[src/rtl/regfile_wb_arbiter.sv]
// Arbitrates the register-file write port between the pipeline writeback and
// a FIFO of buffered MDU results, with a starvation counter forcing MDU drains.
module regfile_wb_arbiter #(
  parameter int unsigned DEPTH      = 2,
  parameter int unsigned MAX_WAIT   = 3,
  parameter int unsigned DATA_WIDTH = 32,
  parameter int unsigned ADDR_WIDTH = 5
) (
  input  logic                       clk,
  input  logic                       rst,
  input  logic                       pipe_wb_valid,
  input  logic [ADDR_WIDTH-1:0]      pipe_wb_rd,
  input  logic [DATA_WIDTH-1:0]      pipe_wb_data,
  output logic                       pipe_stall,
  input  logic                       mdu_valid,
  input  logic [ADDR_WIDTH-1:0]      mdu_rd,
  input  logic [DATA_WIDTH-1:0]      mdu_data,
  output logic                       mdu_ready,
  output logic                       rf_we,
  output logic [ADDR_WIDTH-1:0]      rf_rd,
  output logic [DATA_WIDTH-1:0]      rf_wd,
  output logic [$clog2(DEPTH):0]     fifo_count
);

  localparam int unsigned PW = $clog2(DEPTH);
  localparam int unsigned CW = PW + 1;
  localparam int unsigned SW = $clog2(MAX_WAIT + 1);
  localparam int unsigned EW = ADDR_WIDTH + DATA_WIDTH;

  logic [EW-1:0] mem_q [DEPTH];
  logic [PW-1:0] wr_ptr_q, wr_ptr_d;
  logic [PW-1:0] rd_ptr_q, rd_ptr_d;
  logic [CW-1:0] count_q, count_d;
  logic [SW-1:0] starve_q, starve_d;

  logic pipe_req;
  logic push;
  logic store;
  logic fifo_grant;
  logic pipe_grant;
  logic [EW-1:0] head;

  assign head      = mem_q[rd_ptr_q];
  assign pipe_req  = pipe_wb_valid && (pipe_wb_rd != '0);
  assign mdu_ready = !rst && (count_q < CW'(DEPTH));
  assign push      = mdu_valid && mdu_ready;
  // x0 results complete the handshake but never occupy a slot
  assign store     = push && (mdu_rd != '0);

  assign fifo_grant = !rst && (count_q != '0) &&
                      (!pipe_req || (starve_q == SW'(MAX_WAIT)));
  assign pipe_grant = !rst && pipe_req && !fifo_grant;
  assign pipe_stall = pipe_req && fifo_grant;
  assign fifo_count = count_q;

  always_comb begin
    rf_we = 1'b0;
    rf_rd = '0;
    rf_wd = '0;
    if (fifo_grant) begin
      rf_we = 1'b1;
      rf_rd = head[EW-1:DATA_WIDTH];
      rf_wd = head[DATA_WIDTH-1:0];
    end else if (pipe_grant) begin
      rf_we = 1'b1;
      rf_rd = pipe_wb_rd;
      rf_wd = pipe_wb_data;
    end
  end

  always_comb begin
    wr_ptr_d = wr_ptr_q;
    rd_ptr_d = rd_ptr_q;
    count_d  = count_q;
    starve_d = starve_q;
    if (store) begin
      wr_ptr_d = wr_ptr_q + PW'(1);
    end
    if (fifo_grant) begin
      rd_ptr_d = rd_ptr_q + PW'(1);
    end
    if (store && !fifo_grant) begin
      count_d = count_q + CW'(1);
    end else if (!store && fifo_grant) begin
      count_d = count_q - CW'(1);
    end
    if (fifo_grant || (count_q == '0)) begin
      starve_d = '0;
    end else if (starve_q != SW'(MAX_WAIT)) begin
      starve_d = starve_q + SW'(1);
    end
  end

  always_ff @(posedge clk or posedge rst) begin
    if (rst) begin
      wr_ptr_q <= '0;
      rd_ptr_q <= '0;
      count_q  <= '0;
      starve_q <= '0;
    end else begin
      wr_ptr_q <= wr_ptr_d;
      rd_ptr_q <= rd_ptr_d;
      count_q  <= count_d;
      starve_q <= starve_d;
    end
  end

  always_ff @(posedge clk) begin
    if (store) begin
      mem_q[wr_ptr_q] <= {mdu_rd, mdu_data};
    end
  end

endmodule
[config.mk]
export PLATFORM = ihp-sg13g2
export DESIGN_NAME = regfile_wb_arbiter
export DESIGN_NICKNAME = d
export VERILOG_FILES = /design/src/rtl/regfile_wb_arbiter.sv
export SDC_FILE = /design/constraint.sdc
export NUM_CORES = 1
export LEC_CHECK = 0
export ABC_CLOCK_PERIOD_IN_PS = 2800
export BUFFER_PORTS_ARGS = -buffer_cell sg13g2_buf_2
export CORE_UTILIZATION = 55
export CTS_CLUSTER_DIAMETER = 30
export DETAILED_ROUTE_END_ITERATION = 7
export GPL_TIMING_DRIVEN = 0
export PLACE_DENSITY = 0.82
export RECOVER_POWER = 50
export SLEW_MARGIN = 5
export SYNTH_ARGS = -nofsm -noshare
export SYNTH_HDL_FRONTEND = slang
export SYNTH_SLANG_ARGS = --single-unit
[constraint.sdc]
create_clock -name clk -period 2.8 [get_ports clk]
set_input_delay 0.42 -clock clk [delete_from_list [all_inputs] [get_ports clk]]
set_output_delay 0.42 -clock clk [all_outputs]
set_load 0.02 [all_outputs]
==> results of run 1 <==
-- cells in the mapped netlist, drive strengths merged --
| cell type | count | share of area |
|---|---|---|
| mux2 | 111 | 0.28 |
| tiehi | 1 | 0.0010 |
| xnor2 | 1 | 0.0020 |
| a21o | 1 | 0.0018 |
| nor2b | 2 | 0.0030 |
| nor2 | 7 | 0.0070 |
| xor2 | 3 | 0.0060 |
| and3 | 1 | 0.0018 |
| nand2b | 2 | 0.0025 |
| buf | 21 | 0.051 |
| and2 | 1 | 0.0013 |
| nor4 | 1 | 0.0015 |
| a22oi | 38 | 0.057 |
| dfrbpq | 80 | 0.54 |
| a221oi | 1 | 0.0020 |
| nor3 | 4 | 0.0060 |
| a21oi | 3 | 0.0038 |
| inv | 41 | 0.031 |
| nand2 | 1 | 0.0010 |
-- final cells by class --
| cell class | count | area [µm²] |
|---|---|---|
| multi-input cells | 177 | 2700 |
| repair buffers | 139 | 1210 |
| clock buffers | 17 | 392 |
| plain buffers | 21 | 198 |
| flip-flops and latches | 80 | 3920 |
| inverters | 41 | 223 |
| tie cells | 74 | 537 |
| fillers | 557 | 3340 |
-- power groups by stage --
stage | sequential [mW] | combinational, mW | clock, mW
final | 2.52 | 1.35 | 0.711
after detailed placement | 2.54 | 1.40 | 0
after global routing | 2.57 | 1.47 | 0.768
after CTS | 2.52 | 1.41 | 0.725
after floorplan | 2.47 | 1.03 | 0
after global placement | 2.51 | 1.33 | 0
-- worst paths after layout --
| kind | start | end | slack, ns |
|---|---|---|---|
| worst max-delay path | fifo_count[1] | rf_rd[0] | 0.48 |
| worst min-delay path | mdu_data[3] | mem_q[0][3] | 0.29 |
| worst max register to register | fifo_count[1] | mem_q[0][25] | 0.65 |
| worst min register to register | wr_ptr_q | wr_ptr_q | 0.29 |
| max in group asynchronous | rst | rd_ptr_q | 2.20 |
| min in group asynchronous | rst | fifo_count[1] | 0.57 |
-- sequential cells by signal (all words and copies together) (netlist names) --
| signal | flops |
|---|---|
| rd_ptr_q | 1 |
| fifo_count | 2 |
| mem_q | 74 |
| wr_ptr_q | 1 |
| starve_q | 2 |
-- logic make-up (layout without fill, tap and decap cells) --
family | count (synthesis) | count (layout) | synth area share
buffers and inverters | 62 | 218 | 0.0818
and+or+nand+nor | 19 | 19 | 0.0241
muxes | 111 | 111 | 0.279
other | 1 | 74 | 0.00100
AOI/OAI and AO/OA | 43 | 43 | 0.0645
xor gates and xnor gates | 4 | 4 | 0.00803
DFF | 80 | 80 | 0.542
-- layer usage --
metal / vias up / global-route usage / routed length, µm
Metal4: 0 / 0.00103 / 245
Metal2: 1331 / 0.241 / 8420
Metal5: - / 0 / 0
Metal3: 46 / 0.139 / 6360
Metal1: 1578 / - / -
-- metrics by stage --
stage,util,cells,power [mW]
after floorplan,-,393,3.50
after detailed placement,0.718,532,3.94
final,0.733,549,4.58
after global routing,0.733,549,4.80
after global placement,0.706,512,3.84
after CTS,0.749,549,4.66
-- cell usage in the layout, fill, tap and decap left out, types with 4 or more instances in the layout --
cell	netlist	final
mux2_1	111	111
nor3_1	3	4
dlygate4sd3_1	0	4
buf_1	5	40
inv_1	41	41
nor2_1	7	7
buf_8	5	16
dfrbpq_1	80	80
tiehi	1	74
a22oi_1	38	38
buf_2	7	116
==> impl_metrics.py, run 1 <==
metrics = {
    "clock_tree": {
        "cts_tree": "done",
        "ctsHoldBuffers": 0,
        "clk_path_buf_depth": 2,
        "cts.clk_slew.worst_paths_ns": 0.03,
        "htreeDepth": 4,
        "cts_num_sinks": 80,
        "clockRootBuffer": "buf_4",
        "cts_buffers": 17,
        "clk_latency_ns": 0.33,
        "cts_resized": 0,
        "post-cts-setup-buffer-count": 0,
    },
    "sta": {
        "finalCriticalPeriod_ns": 2.32,
        "fin_worst_skew_ns": 0.00390,
        "drv_slew": 0,
        "max_freq_mhz": 431,
        "rsz0062_at_grt": "false",
        "setup_viol": 0,
        "period_share": 0.829,
        "hold_slack_ns": 0.286,
        "tns_ns": 0,
        "slew_headroom": 0.876,
        "tightest_slew_ns": 0.312,
        "drv_fanout": 1,
        "fin_ws_ns": 0.478,
        "hold_viol": 0,
    },
    "logic_synthesis": {
        "syn_area_um2": 7230,
        "ys_seq_area_frac": 0.542,
        "synth_area_per_cell_um2": 22.6,
        "synth_cell_type_count": 25,
        "ys_ff_latch": 80,
        "yosys_warnings": 1,
        "synthCells": 320,
    },
    "power": {
        "p_sw_mw": 1.05,
        "p_seq_frac": 0.551,
        "pwr-share-clk": 0.155,
        "comb_power_share": 0.294,
        "p_leak_nw": 271,
        "ir_worst_vdd_v": 0.00756,
        "swShare": 0.229,
        "intPower_mw": 3.53,
        "cellPowerDensity_nw_per_um2": 499,
    },
    "detailed_routing": {
        "wirelength_mm": 15.0,
        "routedWlPerCell_um": 27.4,
        "drtAntennaViolNets": 0,
        "drtIter0Drc": 122,
        "vias": 2955,
        "drc_errors": 0,
        "dr.pass1.iters": 4,
        "via_per_inst": 5.38,
    },
    "setup_path": {
        "crit_family": "buffers and inverters",
        "cpPeakStageDelay_ns": 0.23,
        "critPathMaxFanout": 8,
        "end_kind": "output pin",
        "cp.depth": 10,
        "cp.arrival_ns": 1.90,
        "r2r_cells": 9,
        "slowest_stage": "buf_1",
        "path_class": "register to output pin",
        "crit_buf_inv": 6,
        "path_cells": "nor2_1 -> nor2_1 -> nor3_1 -> buf_2 -> buf_1 -> buf_2 -> buf_1 -> a22oi_1 -> inv_1 -> buf_2",
        "crit_top_cell": "buf_2",
        "start_kind": "register",
        "worstPathRequired_ns": 2.38,
    },
    "floorplan": {
        "die_area_um2": 22400,
        "fp.dieW_um": 150,
        "io_pins": 120,
        "start_util": 0.578,
        "core-area_um2": 12500,
        "dieHeight_um": 150,
        "rows": 29,
        "taps": 0,
    },
    "place": {
        "routabilityCongestion": 0.535,
        "dpl_cell_area_um2": 8990,
        "dpl.hpwl_mm": 12.3,
        "pre_cts_ws_ns": 0.519,
        "portBuffers": 119,
    },
    "global_routing": {
        "grt_usage": 0.0925,
        "grt_pass1_wl_mm": 22.6,
        "grt_max_degree": 17,
        "grt-ovfl-total": 0,
        "antenna_found_initial": 0,
        "grt_pass1_vias": 3207,
    },
    "final_layout": {
        "drive_gt1_frac": 0.242,
        "area_growth_pct": 27.0,
        "design_area_um2": 9180,
        "nets": 629,
        "diodes": 0,
    },
    "job": {
        "max-cap-violations": 0,
    },
    "hold_path": {
        "min_path_cells": 2,
        "hp-class": "input port to register",
    },
    "run_status": {
        "violations": "max-fanout violations",
        "outcome": "finished, violations left",
    },
}
Note: power is estimated with default switching activity, not from simulation.
==> run 2: changes to the inputs <==
--- a/config.mk
+++ b/config.mk
@@ -5,13 +5,14 @@
 export SDC_FILE = /design/constraint.sdc
 export NUM_CORES = 1
 export LEC_CHECK = 0
-export ABC_CLOCK_PERIOD_IN_PS = 2800
+export ABC_AREA = 1
+export ABC_CLOCK_PERIOD_IN_PS = 2200
 export BUFFER_PORTS_ARGS = -buffer_cell sg13g2_buf_2
-export CORE_UTILIZATION = 55
+export CORE_UTILIZATION = 54
 export CTS_CLUSTER_DIAMETER = 30
 export DETAILED_ROUTE_END_ITERATION = 7
 export GPL_TIMING_DRIVEN = 0
-export PLACE_DENSITY = 0.82
+export PLACE_DENSITY = 0.81
 export RECOVER_POWER = 50
 export SLEW_MARGIN = 5
 export SYNTH_ARGS = -nofsm -noshare
==> constraint.sdc (replaced) <==
create_clock -name clk -period 2.2 [get_ports clk]
set_input_delay 0.33 -clock clk [delete_from_list [all_inputs] [get_ports clk]]
set_output_delay 0.33 -clock clk [all_outputs]
set_load 0.02 [all_outputs]
==> impl_metrics.py, run 2 <==
metrics = {
    "place": {
        "portBuffers": 119,
        "dpl.hpwl_mm": 15.0,
        "pre_cts_ws_ns": 0.0901,
        "routabilityCongestion": 0.554,
    },
    "power": {
        "p_sw_mw": 1.62,
        "intPower_mw": 4.13,
        "p_seq_frac": 0.541,
        "cellPowerDensity_nw_per_um2": 597,
        "power_mw": 5.75,
        "pwr-share-clk": 0.158,
        "p_leak_nw": 277,
        "swShare": 0.282,
        "ir_worst_vdd_v": 0.0215,
        "comb_power_share": 0.301,
    },
    "setup_path": {
        "path_class": "register to output pin",
        "worstPathRequired_ns": 1.87,
        "end_kind": "output pin",
        "r2r-start": "fifo_count[1]",
        "cp.arrival_ns": 1.72,
        "start_kind": "register",
        "ff2ff_setup_slack_ns": 0.47,
        "timing.rr.end": "mem_q[1][4]",
        "r2r_cells": 11,
        "critPathMaxFanout": 8,
    },
    "logic_synthesis": {
        "yosys-top-cells-count": "148 x o21ai_1, 84 x nand2_1, 80 x dfrbpq_1, 43 x inv_1, 41 x nand3_1",
        "synth_cell_type_count": 20,
        "ys_seq_area_frac": 0.528,
        "ys_ff_latch": 80,
        "synthTopCellsByArea": "dfrbpq_1 53%, o21ai_1 18%, nand2_1 8.2%",
        "synthFlopType": "dfrbpq_1",
        "synth_top_area_cell": "dfrbpq_1",
        "synth_area_per_cell_um2": 15.1,
        "post-synth-top-count-cell": "o21ai_1",
        "synth_top_area_frac": 0.528,
        "yosys_warnings": 1,
        "syn_area_um2": 7430,
        "synthCells": 492,
    },
    "clock_tree": {
        "htreeDepth": 4,
        "cts_buffers": 17,
        "post-cts-setup-buffer-count": 0,
        "clk_path_buf_depth": 2,
        "ctsHoldBuffers": 0,
        "cts.clk_slew.worst_paths_ns": 0.03,
        "cts_tree": "done",
        "cts_num_sinks": 80,
        "cts_resized": 0,
        "clk_latency_ns": 0.33,
        "clockRootBuffer": "buf_4",
    },
    "detailed_routing": {
        "via_per_inst": 5.54,
        "drtAntennaViolNets": 0,
        "wirelength_mm": 18.5,
        "vias": 4085,
        "drtIter0Drc": 250,
        "drc_errors": 0,
        "dr.pass1.iters": 4,
        "routedWlPerCell_um": 25.1,
    },
    "final_layout": {
        "regMostFlops": "mem_q",
        "nets": 818,
        "diodes": 0,
        "area_growth_pct": 29.6,
        "largest_reg_flops": 74,
        "drive_gt1_frac": 0.202,
        "layout_commonest_cell": "o21ai_1",
        "final_cell_mix": "148 x o21ai_1, 127 x buf_2, 85 x nand2_1, 80 x dfrbpq_1, 74 x tiehi",
    },
    "sta": {
        "drv_fanout": 1,
        "rsz0062_at_grt": "false",
        "hold_viol": 0,
        "finalCriticalPeriod_ns": 2.05,
        "max_freq_mhz": 488,
        "hold_slack_ns": 0.192,
        "setup_viol": 0,
        "fin_ws_ns": 0.152,
        "drv_slew": 0,
        "fin_worst_skew_ns": 0.00254,
        "slew_headroom": 0.890,
        "period_share": 0.931,
        "tns_ns": 0,
        "tightest_slew_ns": 0.277,
    },
    "hold_path": {
        "min_path_cells": 3,
        "worstHoldStart": "mdu_data[14]",
        "hold_end": "mem_q[0][14]",
        "hp-class": "input port to register",
    },
    "run_status": {
        "violations": "max-fanout violations",
        "outcome": "finished, violations left",
    },
    "floorplan": {
        "fp.dieW_um": 152,
        "taps": 0,
        "core-area_um2": 13200,
        "dieHeight_um": 152,
        "io_pins": 120,
        "rows": 30,
        "start_util": 0.562,
        "die_area_um2": 23200,
    },
    "global_routing": {
        "grt_pass1_wl_mm": 28.3,
        "grt_usage": 0.108,
        "grt_max_degree": 17,
        "grt_pass1_vias": 4187,
        "antenna_found_initial": 0,
        "grt-ovfl-total": 0,
    },
    "job": {
        "max-cap-violations": 0,
    },
}
==> run 2: cell types whose count changed after synthesis, moves of 6 or more <==
cell and delta:
buf_1 +6, buf_4 +8, nand3_1 +41, buf_2 +7, nand2b_1 +38, nand2_1 +83, o21ai_1 +148, a22oi_1 -38
mux2_1 -111
==> run 2: worst max path at each step <==
stage / startpoint / slack, ns / depth (start not counted) / endpoint
final: starve_q[0] / 0.15 / 10 / rf_wd[21]
after global routing: pipe_wb_rd[3] / 0.007 / 12 / rf_wd[30]
after CTS: starve_q[0] / 0.02 / 10 / rf_wd[21]
after detailed placement: pipe_wb_rd[1] / 0.09 / 12 / rf_wd[30]
after global placement: pipe_wb_rd[3] / 0.54 / 10 / rf_wd[30]
after floorplan: pipe_wb_rd[1] / 0.79 / 8 / rf_wd[24]
==> run 2: power groups by stage <==
stage               combinational [mW]  clock, mW  sequential, mW
floorplan                         1.12          0            3.07
global placement                  1.61          0            3.10
detailed placement                1.73          0            3.13
CTS                               1.75      0.916            3.11
global route                      1.92      0.975            3.16
finish                            1.73      0.907            3.11
==> run 2: critical path, cell delays in order, from the launching register on <==
cell and delay (ns):
dfrbpq_1 0.19, nand2_1 0.05, nand3_1 0.14, nand3_1 0.07, buf_4 0.12, buf_8 0.08
buf_1 0.22, buf_8 0.14, buf_2 0.16, o21ai_1 0.10, buf_2 0.11
==> run 2: layout make-up <==
| class | instances | area (µm²) |
|---|---|---|
| tie | 74 | 537 |
| inverter | 44 | 240 |
| timing repair buffer | 156 | 1350 |
| fill | 669 | 3600 |
| multi-input combinational | 330 | 2840 |
| clock buffer | 17 | 392 |
| buffer | 37 | 348 |
| sequential | 80 | 3920 |
==> run 2: stage by stage <==
| step | cell area, µm² | instances | utilization |
|---|---|---|---|
| 6_report | 9630 | 738 | 0.728 |
| 5_1_grt | 9630 | 738 | 0.728 |
| 4_1_cts | 9700 | 738 | 0.733 |
| 3_3_place_gp | 9040 | 684 | 0.683 |
| 3_5_place_dp | 9310 | 721 | 0.704 |
| 2_1_floorplan | 7960 | 565 | - |
==> run 2: cells by family after synthesis <==
logic type,Yosys count,share of synthesized area
flip-flops,80,0.528
other,1,0.000977
XOR/XNOR,2,0.00391
buffers and inverters,81,0.0874
AO/OA/AOI/OAI,152,0.186
AND/OR/NAND/NOR,176,0.194
==> run 2: metal layers <==
metal   up-vias  GRT usage  wire length [µm]
Metal2     1819      0.270              9230
Metal3      150      0.174              8360
Metal4        2   0.000391               920
Metal5        -          0                17
Metal1     2114          -                 -
==> run 3: changes to the inputs <==
--- a/config.mk
+++ b/config.mk
@@ -12,6 +12,7 @@
 export CTS_CLUSTER_DIAMETER = 30
 export DETAILED_ROUTE_END_ITERATION = 7
 export GPL_TIMING_DRIVEN = 0
+export MAX_ROUTING_LAYER = Metal4
 export PLACE_DENSITY = 0.81
 export RECOVER_POWER = 50
 export SLEW_MARGIN = 5
==> impl_metrics.py, run 3 (synthesized netlist as in run 2, its figures left out) <==
metrics = {
    "run_status": {
        "outcome": "finished, violations left",
        "violations": "max-fanout violations",
    },
    "setup_path": {
        "ff2ff_setup_slack_ns": 0.48,
        "timing.rr.end": "mem_q[1][4]",
        "critPathMaxFanout": 8,
        "cp.arrival_ns": 1.71,
        "end_kind": "output pin",
        "crit_family": "buffers and inverters",
        "crit_buf_inv": 6,
        "path_class": "register to output pin",
        "r2r_cells": 11,
        "slowest_stage": "buf_1",
        "worstPathRequired_ns": 1.87,
        "start_kind": "register",
        "cpPeakStageDelay_ns": 0.22,
        "r2r-start": "fifo_count[1]",
        "path_cells": "nand2_1 -> nand3_1 -> nand3_1 -> buf_4 -> buf_8 -> buf_1 -> buf_8 -> buf_2 -> o21ai_1 -> buf_2",
    },
    "power": {
        "p_sw_mw": 1.63,
        "p_leak_nw": 277,
        "pwr-share-clk": 0.158,
        "ir_worst_vdd_v": 0.0217,
        "swShare": 0.283,
        "p_seq_frac": 0.541,
        "intPower_mw": 4.13,
        "cellPowerDensity_nw_per_um2": 598,
        "comb_power_share": 0.302,
    },
    "final_layout": {
        "layout_commonest_cell": "o21ai_1",
        "area_growth_pct": 29.6,
        "final_cell_mix": "148 x o21ai_1, 127 x buf_2, 85 x nand2_1, 80 x dfrbpq_1, 74 x tiehi",
        "nFillCells": 669,
        "register_area_um2": 3920,
        "nets": 818,
        "diodes": 0,
        "largest_reg_flops": 74,
        "final_cells": 738,
        "drive_gt1_frac": 0.202,
        "design_area_um2": 9630,
        "multi_input_area_um2": 2840,
        "regMostFlops": "mem_q",
        "post-route-util": 0.728,
    },
    "sta": {
        "hold_viol": 0,
        "tightest_slew_ns": 0.270,
        "drv_slew": 0,
        "finalCriticalPeriod_ns": 2.04,
        "slew_headroom": 0.892,
        "fin_worst_skew_ns": 0.00285,
        "hold_slack_ns": 0.191,
        "drv_fanout": 1,
        "rsz0062_at_grt": "false",
        "setup_viol": 0,
        "max_freq_mhz": 490,
        "period_share": 0.927,
        "tns_ns": 0,
    },
    "hold_path": {
        "hold_end": "mem_q[1][27]",
        "min_path_cells": 3,
        "hp-class": "input port to register",
        "worstHoldStart": "mdu_data[27]",
    },
    "clock_tree": {
        "cts_num_sinks": 80,
        "cts_buffers": 17,
        "htreeDepth": 4,
        "clk_path_buf_depth": 2,
        "cts.clk_slew.worst_paths_ns": 0.03,
        "clockRootBuffer": "buf_4",
        "clk_latency_ns": 0.33,
        "ctsHoldBuffers": 0,
        "post-cts-setup-buffer-count": 0,
        "cts_tree": "done",
    },
    "detailed_routing": {
        "drc_errors": 0,
        "routedWlPerCell_um": 25.1,
        "drtAntennaViolNets": 0,
        "drtIter0Drc": 240,
        "dr.pass1.iters": 4,
        "wl_metal2_mm": 9.40,
        "metal4_length_um": 783,
        "wirelength_mm": 18.5,
        "routed-wl-metal3_mm": 8.35,
        "vias": 4087,
        "via_per_inst": 5.54,
    },
    "place": {
        "dpl.hpwl_mm": 15.0,
        "dpl_cell_area_um2": 9310,
        "portBuffers": 119,
        "dp_cells": 721,
        "routabilityCongestion": 0.693,
    },
    "floorplan": {
        "die_area_um2": 23200,
        "core-area_um2": 13200,
        "fp.dieW_um": 152,
        "start_util": 0.562,
        "rows": 30,
        "dieHeight_um": 152,
        "io_pins": 120,
        "taps": 0,
    },
    "global_routing": {
        "antenna_found_initial": 0,
        "grt_pass1_wl_mm": 28.4,
        "grt_max_degree": 17,
        "grt_usage": 0.151,
        "grt_pass1_vias": 4204,
        "grt-ovfl-total": 0,
    },
    "job": {
        "max-cap-violations": 0,
    },
}
==> run 3: cell counts in the layout (fill, tap and decap cells not counted) <==
Identical to the previous run, type by type.
==> run 3: worst max-delay path by stage <==
stage / from / endpoint / slack [ns] / cells after the start
after floorplan: pipe_wb_rd[1] / rf_wd[24] / 0.79 / 8
after global placement: pipe_wb_rd[3] / rf_wd[30] / 0.54 / 10
after detailed placement: pipe_wb_rd[1] / rf_wd[30] / 0.09 / 12
after CTS: starve_q[0] / rf_wd[21] / 0.02 / 10
after global routing: pipe_wb_rd[3] / rf_wd[30] / 0.007 / 12
final: starve_q[0] / rf_wd[30] / 0.16 / 10
==> run 3: final cells by class <==
cell class | count | share of cell area
Timing Repair Buffer | 156 | 0.140
Buffer | 37 | 0.0362
Multi-Input combinational cell | 330 | 0.296
Tie cell | 74 | 0.0558
Inverter | 44 | 0.0249
Sequential cell | 80 | 0.407
Clock buffer | 17 | 0.0407
==> run 3: power by group through the flow <==
stage	Combinational (mW)	Sequential, mW	Clock (mW)
5_1_grt	1.92	3.16	0.977
3_3_place_gp	1.61	3.10	0
6_report	1.74	3.11	0.908
3_5_place_dp	1.73	3.13	0
2_1_floorplan	1.12	3.07	0
4_1_cts	1.75	3.11	0.916
==> run 3: through the flow <==
stage	worst slack, ns	power, mW
final	0.160	5.76
after global routing	0.00655	6.05
after CTS	0.0193	5.77
after detailed placement	0.0901	4.86
after global placement	0.539	4.70
after floorplan	0.786	4.19
==> run 3: what timing repair did <==
action,4_1_cts,5_1_grt
resized for setup,0,3
endpoints found under the hold margin,0,0
endpoints found under the setup margin,0,16
==> run 3: per-layer routing <==
metal   vias up  share of wire  track usage
Metal5        -              0            -
Metal4        0          0.042     0.000391
Metal3      121           0.45        0.175
Metal2     1855           0.51        0.270
Metal1     2111              -            -
==> run 3: tightest hold or removal path, cell delays in order <==
cell and delay (ns):
buf_2 0.06, inv_1 0.04, o21ai_1 0.06
